--- src/rtl/ball_mover.sv ---
`default_nettype none
// ============================================================================
// Module      : ball_mover
// Description : Per-frame ball position engine feeding the ball renderer.
//               Keeps position, velocity and an active flag for CNT ball
//               slots. On each frame_tick it walks the slots one per clock.
//               For each active slot it integrates velocity, bounces off the
//               left, right and top walls (and the paddle when enabled), and
//               retires balls that fall past the bottom of the screen.
// Options     : `define BALL_PADDLE_EN enables the paddle bounce. Without it,
//               paddle_x and paddle_w are ignored.
// Ports       : clk, rst_n (async, active low)
//               frame_tick          - starts a sweep when idle
//               size                - ball radius in pixels
//               launch_*            - slot write request (accepted when idle)
//               paddle_x/paddle_w   - paddle span on the paddle row
//               xs/ys               - packed positions, slot i at [i*10+:10]
//               balls               - active flags
//               busy/done           - sweep in progress / end-of-sweep pulse
//               lost                - slots retired during the current sweep
//               overrun             - sticky: tick arrived during a sweep
// Revision    : 1.0 - initial release
// ============================================================================
module ball_mover #(
    parameter  int CNT      = 3,
    parameter  int XMAX     = 640,
    parameter  int YMAX     = 480,
    parameter  int PADDLE_Y = 440,
    localparam int SW       = (CNT > 1) ? $clog2(CNT) : 1
) (
    input  logic              clk,
    input  logic              rst_n,
    input  logic              frame_tick,
    input  logic [5:0]        size,
    input  logic              launch_valid,
    output logic              launch_ready,
    input  logic [SW-1:0]     launch_slot,
    input  logic [9:0]        launch_x,
    input  logic [9:0]        launch_y,
    input  logic [3:0]        launch_vx,
    input  logic [3:0]        launch_vy,
    input  logic [9:0]        paddle_x,
    input  logic [9:0]        paddle_w,
    output logic [CNT*10-1:0] xs,
    output logic [CNT*10-1:0] ys,
    output logic [CNT-1:0]    balls,
    output logic              busy,
    output logic              done,
    output logic [CNT-1:0]    lost,
    output logic              overrun
);

    localparam logic signed [11:0] c_xlim = 12'(XMAX - 1);
    localparam logic signed [11:0] c_ymax = 12'(YMAX);
    localparam logic signed [11:0] c_pady = 12'(PADDLE_Y);
    localparam logic [SW:0]        c_cnt  = (SW + 1)'(CNT);
    localparam logic [SW-1:0]      c_last = SW'(CNT - 1);

    typedef enum logic [1:0] {
        IDLE   = 2'd0,
        UPDATE = 2'd1,
        DONE   = 2'd2
    } state_t;

    state_t r_state;
    state_t w_next;

    logic        [9:0]    r_x  [CNT];
    logic        [9:0]    r_y  [CNT];
    logic signed [3:0]    r_vx [CNT];
    logic signed [3:0]    r_vy [CNT];
    logic        [CNT-1:0] r_act;
    logic        [CNT-1:0] r_lost;
    logic                 r_overrun;
    logic        [SW-1:0] r_idx;

    logic signed [11:0] w_sz, w_cx, w_cy, w_nx, w_ny;
    logic signed [3:0]  w_vx, w_vy, w_nvx, w_nvy;
    logic               w_lose;
    logic               w_slot_ok;

    // Negation of a 4-bit velocity; -(-8) has no 4-bit encoding, so it saturates to 7.
    function automatic logic signed [3:0] sat_neg(input logic signed [3:0] v);
        return (v[3] && (v[2:0] == 3'b000)) ? 4'sd7 : -v;
    endfunction

    // ------------------------------------------------------------------------
    // FSM
    // ------------------------------------------------------------------------
    always_ff @(posedge clk or negedge rst_n) begin
        if (!rst_n) r_state <= IDLE;
        else        r_state <= w_next;
    end

    always_comb begin
        w_next       = r_state;
        launch_ready = 1'b0;
        busy         = 1'b0;
        done         = 1'b0;
        case (r_state)
            IDLE: begin
                launch_ready = 1'b1;
                if (frame_tick) w_next = UPDATE;
            end
            UPDATE: begin
                busy = 1'b1;
                if (r_idx == c_last) w_next = DONE;
            end
            DONE: begin
                busy   = 1'b1;
                done   = 1'b1;
                w_next = IDLE;
            end
            default: w_next = IDLE;
        endcase
    end

    // ------------------------------------------------------------------------
    // Motion datapath for the slot currently addressed by r_idx
    // ------------------------------------------------------------------------
`ifdef BALL_PADDLE_EN
    logic signed [11:0] w_px, w_pe;
`else
    logic w_unused_paddle;
    assign w_unused_paddle = ^{paddle_x, paddle_w};
`endif

    always_comb begin
        w_vx  = r_vx[r_idx];
        w_vy  = r_vy[r_idx];
        w_sz  = {6'd0, size};
        w_cx  = {2'b00, r_x[r_idx]};
        w_cy  = {2'b00, r_y[r_idx]};
        w_nx  = w_cx + {{8{w_vx[3]}}, w_vx};
        w_ny  = w_cy + {{8{w_vy[3]}}, w_vy};
        w_nvx = w_vx;
        w_nvy = w_vy;

        if (w_nx < w_sz) begin
            w_nx  = w_sz;
            w_nvx = sat_neg(w_vx);
        end else if (w_nx > c_xlim - w_sz) begin
            w_nx  = c_xlim - w_sz;
            w_nvx = sat_neg(w_vx);
        end

        if (w_ny < w_sz) begin
            w_ny  = w_sz;
            w_nvy = sat_neg(w_vy);
        end

`ifdef BALL_PADDLE_EN
        // Only a ball moving down that crosses the paddle row this step bounces;
        // the x test uses the wall-corrected position.
        w_px = {2'b00, paddle_x};
        w_pe = w_px + {2'b00, paddle_w};
        if ((w_vy > 4'sd0) && (w_cy + w_sz < c_pady) && (w_ny + w_sz >= c_pady) &&
            (w_nx >= w_px) && (w_nx < w_pe)) begin
            w_ny  = c_pady - w_sz - 12'sd1;
            w_nvy = sat_neg(w_vy);
        end
`endif

        w_lose = (w_ny >= c_ymax);
    end

    assign w_slot_ok = ({1'b0, launch_slot} < c_cnt);

    // ------------------------------------------------------------------------
    // Slot storage, sweep index, lost/overrun flags
    // ------------------------------------------------------------------------
    always_ff @(posedge clk or negedge rst_n) begin
        if (!rst_n) begin
            for (int i = 0; i < CNT; i++) begin
                r_x[i]  <= '0;
                r_y[i]  <= '0;
                r_vx[i] <= '0;
                r_vy[i] <= '0;
            end
            r_act     <= '0;
            r_lost    <= '0;
            r_overrun <= 1'b0;
            r_idx     <= '0;
        end else begin
            if ((r_state == IDLE) && launch_valid && w_slot_ok) begin
                r_x[launch_slot]   <= launch_x;
                r_y[launch_slot]   <= launch_y;
                r_vx[launch_slot]  <= launch_vx;
                r_vy[launch_slot]  <= launch_vy;
                r_act[launch_slot] <= 1'b1;
            end

            if (r_state == IDLE)        r_idx <= '0;
            else if (r_state == UPDATE) r_idx <= r_idx + SW'(1);

            if ((r_state == DONE) || ((r_state == IDLE) && frame_tick))
                r_lost <= '0;

            if ((r_state == UPDATE) && r_act[r_idx]) begin
                if (w_lose) begin
                    // Retired balls keep their last on-screen position.
                    r_act[r_idx]  <= 1'b0;
                    r_lost[r_idx] <= 1'b1;
                end else begin
                    r_x[r_idx]  <= w_nx[9:0];
                    r_y[r_idx]  <= w_ny[9:0];
                    r_vx[r_idx] <= w_nvx;
                    r_vy[r_idx] <= w_nvy;
                end
            end

            if (frame_tick && (r_state != IDLE)) r_overrun <= 1'b1;
        end
    end

    for (genvar g = 0; g < CNT; g++) begin : g_pack
        assign xs[g*10 +: 10] = r_x[g];
        assign ys[g*10 +: 10] = r_y[g];
    end

    assign balls   = r_act;
    assign lost    = r_lost;
    assign overrun = r_overrun;

endmodule
`default_nettype wire

--- config.mk ---
export PLATFORM = asap7
export DESIGN_NAME = ball_mover
export DESIGN_NICKNAME = d
export VERILOG_FILES = /design/src/rtl/ball_mover.sv
export SDC_FILE = /design/constraint.sdc
export NUM_CORES = 1
export LEC_CHECK = 0
export ABC_AREA = 1
export BUFFER_PORTS_ARGS = -buffer_cell BUFx4_ASAP7_75t_R
export CAP_MARGIN = 10
export CORE_MARGIN = 1
export CORE_UTILIZATION = 45
export CORNER = TC
export CTS_BUF_LIST = BUFx2_ASAP7_75t_R
export CTS_CLUSTER_SIZE = 14
export DETAILED_ROUTE_END_ITERATION = 10
export PLACE_DENSITY_LB_ADDON = 0.08
export SLEW_MARGIN = 15
export SYNTH_ARGS = -nofsm -noshare
export SYNTH_HDL_FRONTEND = slang
export SYNTH_SLANG_ARGS = --single-unit
--- constraint.sdc ---
# times in ps, capacitances in fF
create_clock -name clk -period 640 [get_ports clk]
set_input_delay 128 -clock clk [delete_from_list [all_inputs] [get_ports clk]]
set_output_delay 128 -clock clk [all_outputs]
set_load 10 [all_outputs]
==> results of run 1 <==
state kept, by name (all words and copies together) (netlist names):
name,flops
r_state,2
balls,3
lost,3
r_vx,12
r_vy,12
r_idx,2
ys,30
overrun,1
xs,30
cell usage after synthesis (2+ instances only):
| cell | n |
|---|---|
| OAI21x1 | 58 |
| INVx1 | 178 |
| OA211x2 | 2 |
| NOR2x1 | 292 |
| AND2x2 | 70 |
| OR3x1 | 3 |
| BUFx4f | 6 |
| NAND3x2 | 3 |
| AO22x1 | 10 |
| NOR3x1 | 3 |
| OA21x2 | 6 |
| AO21x1 | 29 |
| AOI22x1 | 3 |
| FAx1 | 2 |
| BUFx2 | 17 |
| NAND2x1 | 275 |
| AO221x1 | 2 |
| NAND3x1 | 6 |
| OA22x2 | 2 |
| DFFASRHQNx1 | 95 |
| NOR2x2 | 2 |
| XNOR2x2 | 4 |
| NAND2x2 | 6 |
| XOR2x2 | 26 |
| INVx2 | 4 |
| AOI21x1 | 72 |
| AND3x1 | 39 |
| BUFx6f | 4 |
| BUFx3 | 12 |
cell type report:
cell class | instances | area share
repair buffers | 194 | 0.125
clock inverters | 6 | 0.00455
multi-input cells | 921 | 0.553
inverters | 183 | 0.0493
well taps | 128 | 0.0224
tie cells | 95 | 0.0250
flip-flops and latches | 95 | 0.216
clock buffers | 10 | 0.00438
kinds of logic after synthesis:
kind of cell / synth area share
AOI/OAI and AO/OA: 0.154
xor gates and xnor gates: 0.0350
adders and majority gates: 0.00392
buffers and inverters: 0.0858
DFF: 0.262
other: 0.000318
and+or+nand+nor: 0.459
metrics by stage:
stage | util | instance area [sq um] | instances
global placement | 0.530 | 160 | 1592
floorplan | - | 142 | 1333
detailed placement | 0.530 | 160 | 1592
global route | 0.552 | 166 | 1632
CTS | 0.535 | 161 | 1610
finish | 0.552 | 166 | 1632
layer usage:
metal	track usage	wire length [um]	vias to the layer above
M7	0	0	-
M6	0	0	0
M5	0.0205	69	0
M4	0.0256	315	82
M3	0.214	1640	523
M2	0.271	1430	5916
M1	-	-	4181
how the worst min path moves through the flow:
stage,startpoint,end,cells after the start
4_1_cts,balls[2]$_DFF_PN0_,balls[2]$_DFF_PN0_,1
6_report,rst_n,ys[23]$_DFF_PN0_,1
2_1_floorplan,balls[2]$_DFF_PN0_,balls[2]$_DFF_PN0_,1
5_1_grt,rst_n,ys[23]$_DFF_PN0_,1
3_5_place_dp,balls[2]$_DFF_PN0_,balls[2]$_DFF_PN0_,1
3_3_place_gp,balls[2]$_DFF_PN0_,balls[2]$_DFF_PN0_,1
worst register-to-register path, delay by kind of cell (launching register included):
kind	cells	stage delay, ps
AO/OA/AOI/OAI	3	58
flip-flops	1	70
XOR/XNOR	2	76
buffers and inverters	6	158
AND/OR/NAND/NOR	13	248
repair_timing:
| item | in CTS | in global routing |
|---|---|---|
| pin swaps | 1 | 24 |
| setup buffers | 2 | 17 |
| cloned | 0 | 5 |
| setup endpoints to repair | 39 | 81 |
| gates resized for setup | 1 | 69 |
==> flow_summary.json, run 1 <==
{
  "cts_tree": "done",
  "hold_viol": 0,
  "final_cell_mix": "NOR2x1, NAND2x1, INVx1",
  "multi_input_area_sq_um": 92.1,
  "clockRootBuffer": "BUFx2",
  "fin_tns_setup_ps": 0,
  "nNetsFinal": 1561,
  "synth-seq-cells": 95,
  "synth_seq_area_share": 0.262,
  "crit_required_ps": 698,
  "worst-path-stages": 24,
  "netlist_area_sq_um": 137,
  "hp-class": "in2async",
  "vias_per_cell": 6.56,
  "maxCapViolations": 0,
  "max_slew_margin": 0.321,
  "cp-startpoint": "r_idx[0]$_DFFE_PN0P_",
  "max_freq_mhz": 1600,
  "ys_warn_count": 1,
  "synth_cell_types": 37,
  "cpPeakStageDelay_ps": 70,
  "grt_usage": 0.109,
  "ctsHoldBuffers": 0,
  "antennaDiodeCount": 0,
  "drt_iter0_drc": 115,
  "first_pass_iters": 3,
  "grt_pass1_vias": 9562,
  "seq_area_sq_um": 36.0,
  "skew_ps": 8.91,
  "path_cells": "BUFx6f > NAND2x2 > INVx5 > BUFx3 > NAND2x2 > NAND2x2 > XOR2x2 > NAND2x1 > NOR2x1 > NAND2x1 > NAND2x1 > AOI21x1 > XOR2x2 > NOR2x2 > INVx1 > OAI21x1 > NOR2x1 > OAI21x1 > BUFx6f > NAND3x2 > BUFx6f > NOR2x1 > NOR2x1 > NAND2x1",
  "die_area_sq_um": 379,
  "syn_inst": 1239,
  "initial_core_util": 0.456,
  "min_period_over_period": 0.979,
  "die_h_um": 19.5,
  "grt_pass1_wl_um": 5190,
  "ys_top_cells_by_area": "DFFASRHQNx1, NOR2x1, NAND2x1, AOI21x1, INVx1",
  "rsz0062_at_grt": "true",
  "drt-total-wl_um": 3450,
  "end_kind": "register",
  "r2r_cells": 24,
  "core_area_sq_um": 301,
  "htreeDepth": 3,
  "cts.path.max_buffers": 2,
  "ys.flop_type": "DFFASRHQNx1",
  "cp_top_family": "simple AND/OR/NAND/NOR gates",
  "async_reset_ff_frac": 1.00,
  "syn_avg_cell_area_sq_um": 0.111,
  "hold_ws_ps": 61.4,
  "io_pins": 130,
  "grt_start_max_net_pins": 63,
  "r2r_start": "r_idx[0]$_DFFE_PN0P_",
  "status": "finished clean",
  "tightest_slew_ps": 217,
  "dp.final_hpwl_um": 2630,
  "fillers": 1792,
  "critPathCapture": "r_vx[9]$_DFF_PN0_",
  "io_buffers": 109,
  "ff2ff_setup_slack_ps": 14,
  "min_period_ps": 626,
  "worst_slack_ps": 13.6,
  "cp_slowest_cell": "DFFASRHQNx1",
  "drc_errors": 0,
  "path_clk_slew_ps": 51,
  "syn2layout_area_growth_pct": 21.1,
  "worstPathArrival_ps": 684,
  "vias": 10700,
  "place_ws_ps": -7.11,
  "routedWlPerCell_um": 2.12,
  "grt.overflow.total": 0,
  "ant_nets": 0,
  "die_w_um": 19.5,
  "maxSlewViolCount": 0,
  "num_rows": 64,
  "r2r-end": "r_vx[9]$_DFF_PN0_",
  "cts_sinks": 95,
  "crit_buf_inv": 6,
  "layout-drive-gt1-share": 0.255,
  "yosysTopAreaCellShare": 0.262,
  "critPathMaxFanout": 14,
  "yosysTopAreaCell": "DFFASRHQNx1",
  "criticalPathCategory": "reg2reg",
  "crit_path_start_kind": "register",
  "clk_latency_ps": 77,
  "cts_buffers": 9,
  "gp_congestion": 0.576,
  "setup_viol": 0,
  "mostFrequentLayoutCell": "NOR2x1"
}
Power of run 1 is left out: the tool's default activity adds up to more than one toggle a clock period on the data nets, which glitch-free logic cannot reach.
==> run 2: changes to the inputs <==
==> constraint.sdc (replaced) <==
# times in ps, capacitances in fF
create_clock -name clk -period 554 [get_ports clk]
set_input_delay 110.8 -clock clk [delete_from_list [all_inputs] [get_ports clk]]
set_output_delay 110.8 -clock clk [all_outputs]
set_load 10 [all_outputs]
==> run 2 against run 1 <==
Net effect: the flow now finishes with violations (negative setup slack); worst hold slack got worse by 7.4 ps; register-to-register slack got worse by 92 ps; critical path depth increased by 2; clock-buffer cell count is the same; setup slack got worse by 92 ps; global-route usage is 0.71 points higher; first-iteration DRC count fell by 3.5%; via count rose by 4.6%; design area rose by 8.1%; core utilization increased by 4.5 points; largest cell class unchanged.
==> flow_summary.json, run 2 (synthesized netlist as in run 1, its figures left out) <==
{
  "crit_buf_inv": 7,
  "hold_viol": 0,
  "dp.final_hpwl_um": 2740,
  "cts_tree": "done",
  "crit_required_ps": 609,
  "first_pass_iters": 4,
  "min_period_ps": 633,
  "path_clk_slew_ps": 52,
  "status": "complete, but fails checks",
  "hp-class": "in2async",
  "drc_errors": 0,
  "routedWlPerCell_um": 2.03,
  "die_area_sq_um": 379,
  "nNetsFinal": 1687,
  "rsz0062_at_grt": "true",
  "maxSlewViolCount": 0,
  "cp_slowest_cell": "DFFASRHQNx1",
  "drt-total-wl_um": 3570,
  "cts.path.max_buffers": 2,
  "min_period_over_period": 1.14,
  "ctsHoldBuffers": 0,
  "mostFrequentLayoutCell": "NOR2x1",
  "place_ws_ps": -77.5,
  "num_rows": 64,
  "cpPeakStageDelay_ps": 74,
  "worstPathArrival_ps": 688,
  "vias_per_cell": 6.37,
  "setup_viol": 87,
  "max_slew_margin": 0.190,
  "multi_input_area_sq_um": 94.3,
  "clockRootBuffer": "BUFx2",
  "criticalPathCategory": "reg2reg",
  "utilization": 0.597,
  "antennaDiodeCount": 0,
  "seq_area_sq_um": 36.0,
  "crit_top_cell": "OAI21x1",
  "crit_path_start_kind": "register",
  "syn2layout_area_growth_pct": 30.9,
  "drt_iter0_drc": 111,
  "initial_core_util": 0.456,
  "io_buffers": 109,
  "die_h_um": 19.5,
  "grt_start_max_net_pins": 80,
  "cts_sinks": 95,
  "cp_top_family": "compound AO/OA/AOI/OAI gates",
  "worst_slack_ps": -78.7,
  "core_area_sq_um": 301,
  "maxCapViolations": 0,
  "violations": "negative setup slack",
  "fillers": 1833,
  "grt_pass1_wl_um": 5490,
  "ant_nets": 0,
  "end_kind": "register",
  "layout-drive-gt1-share": 0.340,
  "io_pins": 130,
  "gp_congestion": 0.586,
  "tightest_slew_ps": 259,
  "max_freq_mhz": 1580,
  "grt_usage": 0.116,
  "grt.overflow.total": 0,
  "critPathMaxFanout": 11,
  "vias": 11200,
  "final_cell_mix": "NOR2x1, NAND2x1, INVx1",
  "cts_buffers": 9,
  "die_w_um": 19.5,
  "htreeDepth": 3,
  "clk_latency_ps": 75,
  "grt_pass1_vias": 10300,
  "skew_ps": 9.04
}
run 2: cell types whose count changed in the layout (fill, tap and decap cells not counted), moves of 3 or more:
cell     previous run  this run
NAND2x2            19        43
NOR2x1            265       249
BUFx3              52       172
NAND2x1           263       238
BUFx6f             26        35
INVx2               8        11
NOR2x2             29        45
run 2: stage by stage:
stage	cells	hold slack, ps	cell area, sq um	setup TNS [ps]
final	1758	54.0	180	-6016
after global routing	1758	47.1	180	-8257
after CTS	1750	52.3	178	-5944
after detailed placement	1716	64.1	172	-5832
after global placement	1716	65.0	172	-4984
after floorplan	1333	62.1	143	-5849
run 2: final timing paths:
| path | from | to | cells after the start | slack, ps |
|---|---|---|---|---|
| min in group clk | frame_tick | overrun$_DFFE_PN0P_ | 2 | 56 |
| max in group asynchronous | rst_n | r_vx[10]$_DFF_PN0_ | 2 | 382 |
| worst min-delay path | rst_n | ys[3]$_DFF_PN0_ | 1 | 54 |
| worst min register to register | balls[2]$_DFF_PN0_ | balls[2]$_DFF_PN0_ | 1 | 64 |
| worst max register to register | r_idx[0]$_DFFE_PN0P_ | ys[21]$_DFF_PN0_ | 26 | -79 |
| worst max-delay path | r_idx[0]$_DFFE_PN0P_ | ys[21]$_DFF_PN0_ | 26 | -79 |
run 2: timing repair:
item	CTS	global route
setup endpoints to repair	87	87
cloned	5	0
resized for setup	73	28
pin swaps	48	48
setup buffers	14	9
run 2: cell type report:
class,instances,area share
tie cells,95,0.0231
clock buffers,10,0.00405
multi-input cells,920,0.524
inverters,183,0.0457
repair buffers,321,0.180
well taps,128,0.0207
clock inverters,6,0.00251
flip-flops and latches,95,0.200
run 2: worst register-to-register path: stages, from the launching register on:
cell and delay, ps:
DFFASRHQNx1 74, BUFx6f 30, BUFx6f 25, NOR2x1 16, OAI21x1 17, AOI22x1 25
FAx1 59, INVx1 19, AO21x1 25, INVx1 11, OAI21x1 16, NAND3x1 18
AOI21x1 16, AOI21x1 17, OAI21x1 14, NAND2x1 17, NAND3x1 15, OAI21x1 22
BUFx3 24, NOR2x1 11, OAI21x1 15, BUFx6f 24, NAND3x2 21, BUFx6f 32
NOR2x1 21, NOR2x1 15, NAND2x1 14
run 2: routing by layer:
metal  up-vias  global-route usage  routed length, um  share of wire
M7           -                   0                  0              0
M5           0              0.0197                 72          0.020
M3         554               0.235               1730           0.48
M4          78              0.0221                347          0.097
M1        4432                   -                  -              -
M2        6131               0.286               1420           0.40
M6           0                   0                  0              0
Power of run 2 is left out for the same reason.
==> run 3: changes to the inputs <==
--- a/config.mk
+++ b/config.mk
@@ -8,13 +8,13 @@
 export ABC_AREA = 1
 export BUFFER_PORTS_ARGS = -buffer_cell BUFx4_ASAP7_75t_R
 export CAP_MARGIN = 10
-export CORE_MARGIN = 1
+export CORE_MARGIN = 2.5
 export CORE_UTILIZATION = 45
 export CORNER = TC
 export CTS_BUF_LIST = BUFx2_ASAP7_75t_R
 export CTS_CLUSTER_SIZE = 14
 export DETAILED_ROUTE_END_ITERATION = 10
-export PLACE_DENSITY_LB_ADDON = 0.08
+export PLACE_DENSITY = 0.68
 export SLEW_MARGIN = 15
 export SYNTH_ARGS = -nofsm -noshare
 export SYNTH_HDL_FRONTEND = slang
==> run 3 against run 2 <==
Net effect: the run still ends with negative setup slack unresolved; sequential share of layout area grew 0.13 points; critical path depth is 1 lower; wire length grew 2.4%; worst hold slack improved by 7.3 ps; design area is 0.66% lower; clock skew hardly changed; via count rose by 0.50%; flip-flop and latch count is the same; critical path type unchanged; critical endpoint is now ys[12]$_DFF_PN0_; highest routed layer unchanged.
==> flow_summary.json, run 3 (synthesized netlist as in run 1, its figures left out) <==
{
  "status": "complete, but fails checks",
  "violations": "negative setup slack",
  "mostFrequentLayoutCell": "NOR2x1",
  "maxSlewViolCount": 0,
  "grt_use_m4": 0.0279,
  "nNetsFinal": 1664,
  "worst_slack_ps": -81.2,
  "min_period_over_period": 1.15,
  "route.m4.wl_um": 465,
  "max_slew_margin": 0.251,
  "m3_usage": 0.179,
  "htreeDepth": 3,
  "cts_buffers": 9,
  "ff2ff_setup_slack_ps": -81,
  "grt_pass1_wl_um": 5590,
  "setup_viol": 87,
  "m3WireLength_um": 1790,
  "ctsHoldBuffers": 0,
  "critPathMaxFanout": 8,
  "r2r_cells": 25,
  "dp.final_hpwl_um": 2900,
  "drt-total-wl_um": 3650,
  "fin_tns_setup_ps": -6205,
  "initial_core_util": 0.465,
  "maxCapViolations": 0,
  "die_w_um": 22.5,
  "grt_start_max_net_pins": 81,
  "ant_nets": 0,
  "r2r-end": "ys[12]$_DFF_PN0_",
  "path_clk_slew_ps": 46,
  "m2_length_um": 1310,
  "hold_viol": 0,
  "use_m2": 0.200,
  "first_pass_iters": 4,
  "clockRootBuffer": "BUFx2",
  "grt_pass1_vias": 10200,
  "crit_required_ps": 606,
  "max_freq_mhz": 1570,
  "tightest_slew_ps": 240,
  "fillers": 1663,
  "hp-class": "in2reg",
  "end_kind": "register",
  "antennaDiodeCount": 0,
  "die_h_um": 22.5,
  "final_cell_mix": "NOR2x1, NAND2x1, INVx1",
  "drt_iter0_drc": 177,
  "die_area_sq_um": 505,
  "vias_per_cell": 6.50,
  "critPathCapture": "ys[12]$_DFF_PN0_",
  "worstPathArrival_ps": 687,
  "cp-startpoint": "r_idx[0]$_DFFE_PN0P_",
  "clk_latency_ps": 72,
  "syn2layout_area_growth_pct": 30.0,
  "cts_sinks": 95,
  "crit_path_start_kind": "register",
  "skew_ps": 9.04,
  "place_ws_ps": -84.5,
  "io_buffers": 109,
  "cts.path.max_buffers": 2,
  "layout-drive-gt1-share": 0.332,
  "r2r_start": "r_idx[0]$_DFFE_PN0P_",
  "grt.overflow.total": 0,
  "busiest_layer": "M2",
  "rsz0062_at_grt": "true",
  "gp_congestion": 0.561,
  "vias": 11300,
  "drc_errors": 0,
  "min_period_ps": 635,
  "num_rows": 63,
  "cts_tree": "done",
  "core_area_sq_um": 296,
  "routedWlPerCell_um": 2.11,
  "criticalPathCategory": "reg2reg",
  "io_pins": 130,
  "grt_usage": 0.0874
}
-- run 3: how the worst min path moves through the flow --
stage	startpoint	endpoint	slack (ps)	cells past startpoint
global route	launch_y[9]	ys[19]$_DFF_PN0_	52	2
detailed placement	balls[2]$_DFF_PN0_	balls[2]$_DFF_PN0_	66	1
global placement	balls[2]$_DFF_PN0_	balls[2]$_DFF_PN0_	65	1
CTS	launch_y[9]	ys[19]$_DFF_PN0_	58	2
finish	frame_tick	overrun$_DFFE_PN0P_	61	2
floorplan	balls[2]$_DFF_PN0_	balls[2]$_DFF_PN0_	62	1
-- run 3: timing repair --
action,in CTS,in global routing
resized for setup,85,25
pin swaps,51,37
endpoints found under the setup margin,87,87
cloned,5,0
setup buffers,18,2
-- run 3: per-layer routing --
metal	share of wire	vias to the layer above
M5	0.024	0
M7	0	-
M2	0.36	6112
M6	0	0
M4	0.13	89
M1	-	4384
M3	0.49	666
-- run 3: through the flow --
step	cells	area, sq um	utilization	hold WS, ps
6_report	1731	179	0.604	61.3
5_1_grt	1731	179	0.604	52.1
4_1_cts	1729	177	0.599	58.3
3_5_place_dp	1694	170	0.575	66.5
3_3_place_gp	1694	170	0.575	64.8
2_1_floorplan	1333	143	-	62.1
-- run 3: area by class of cell --
class	count	area, sq um	share of cell area
Multi-Input combinational cell	920	94.8	0.530
Timing Repair Buffer	298	31.0	0.173
Sequential cell	95	36.0	0.201
Clock inverter	5	0.335	0.00188
Tap cell	126	3.67	0.0206
Clock buffer	9	0.656	0.00367
Inverter	183	8.19	0.0458
Tie cell	95	4.16	0.0232
-- run 3: worst max-delay path, cell delays in order, from the launching register on --
cell and delay [ps]:
DFFASRHQNx1 87, BUFx6f 33, INVx6 13, NOR2x2 10, OAI21x1 21, AOI22x1 21
FAx1 63, INVx1 22, AO21x1 22, INVx1 10, OAI21x1 12, AOI21x1 14
AOI21x1 20, AOI21x1 13, OAI21x1 18, NAND2x1 14, NAND3x1 18, OAI21x1 24
BUFx3 27, OAI21x1 21, AOI21x1 25, AOI21x1 20, BUFx6f 31, BUFx12f 24
NAND2x1 12, NAND2x1 11
Power of run 3 is left out for the same reason.
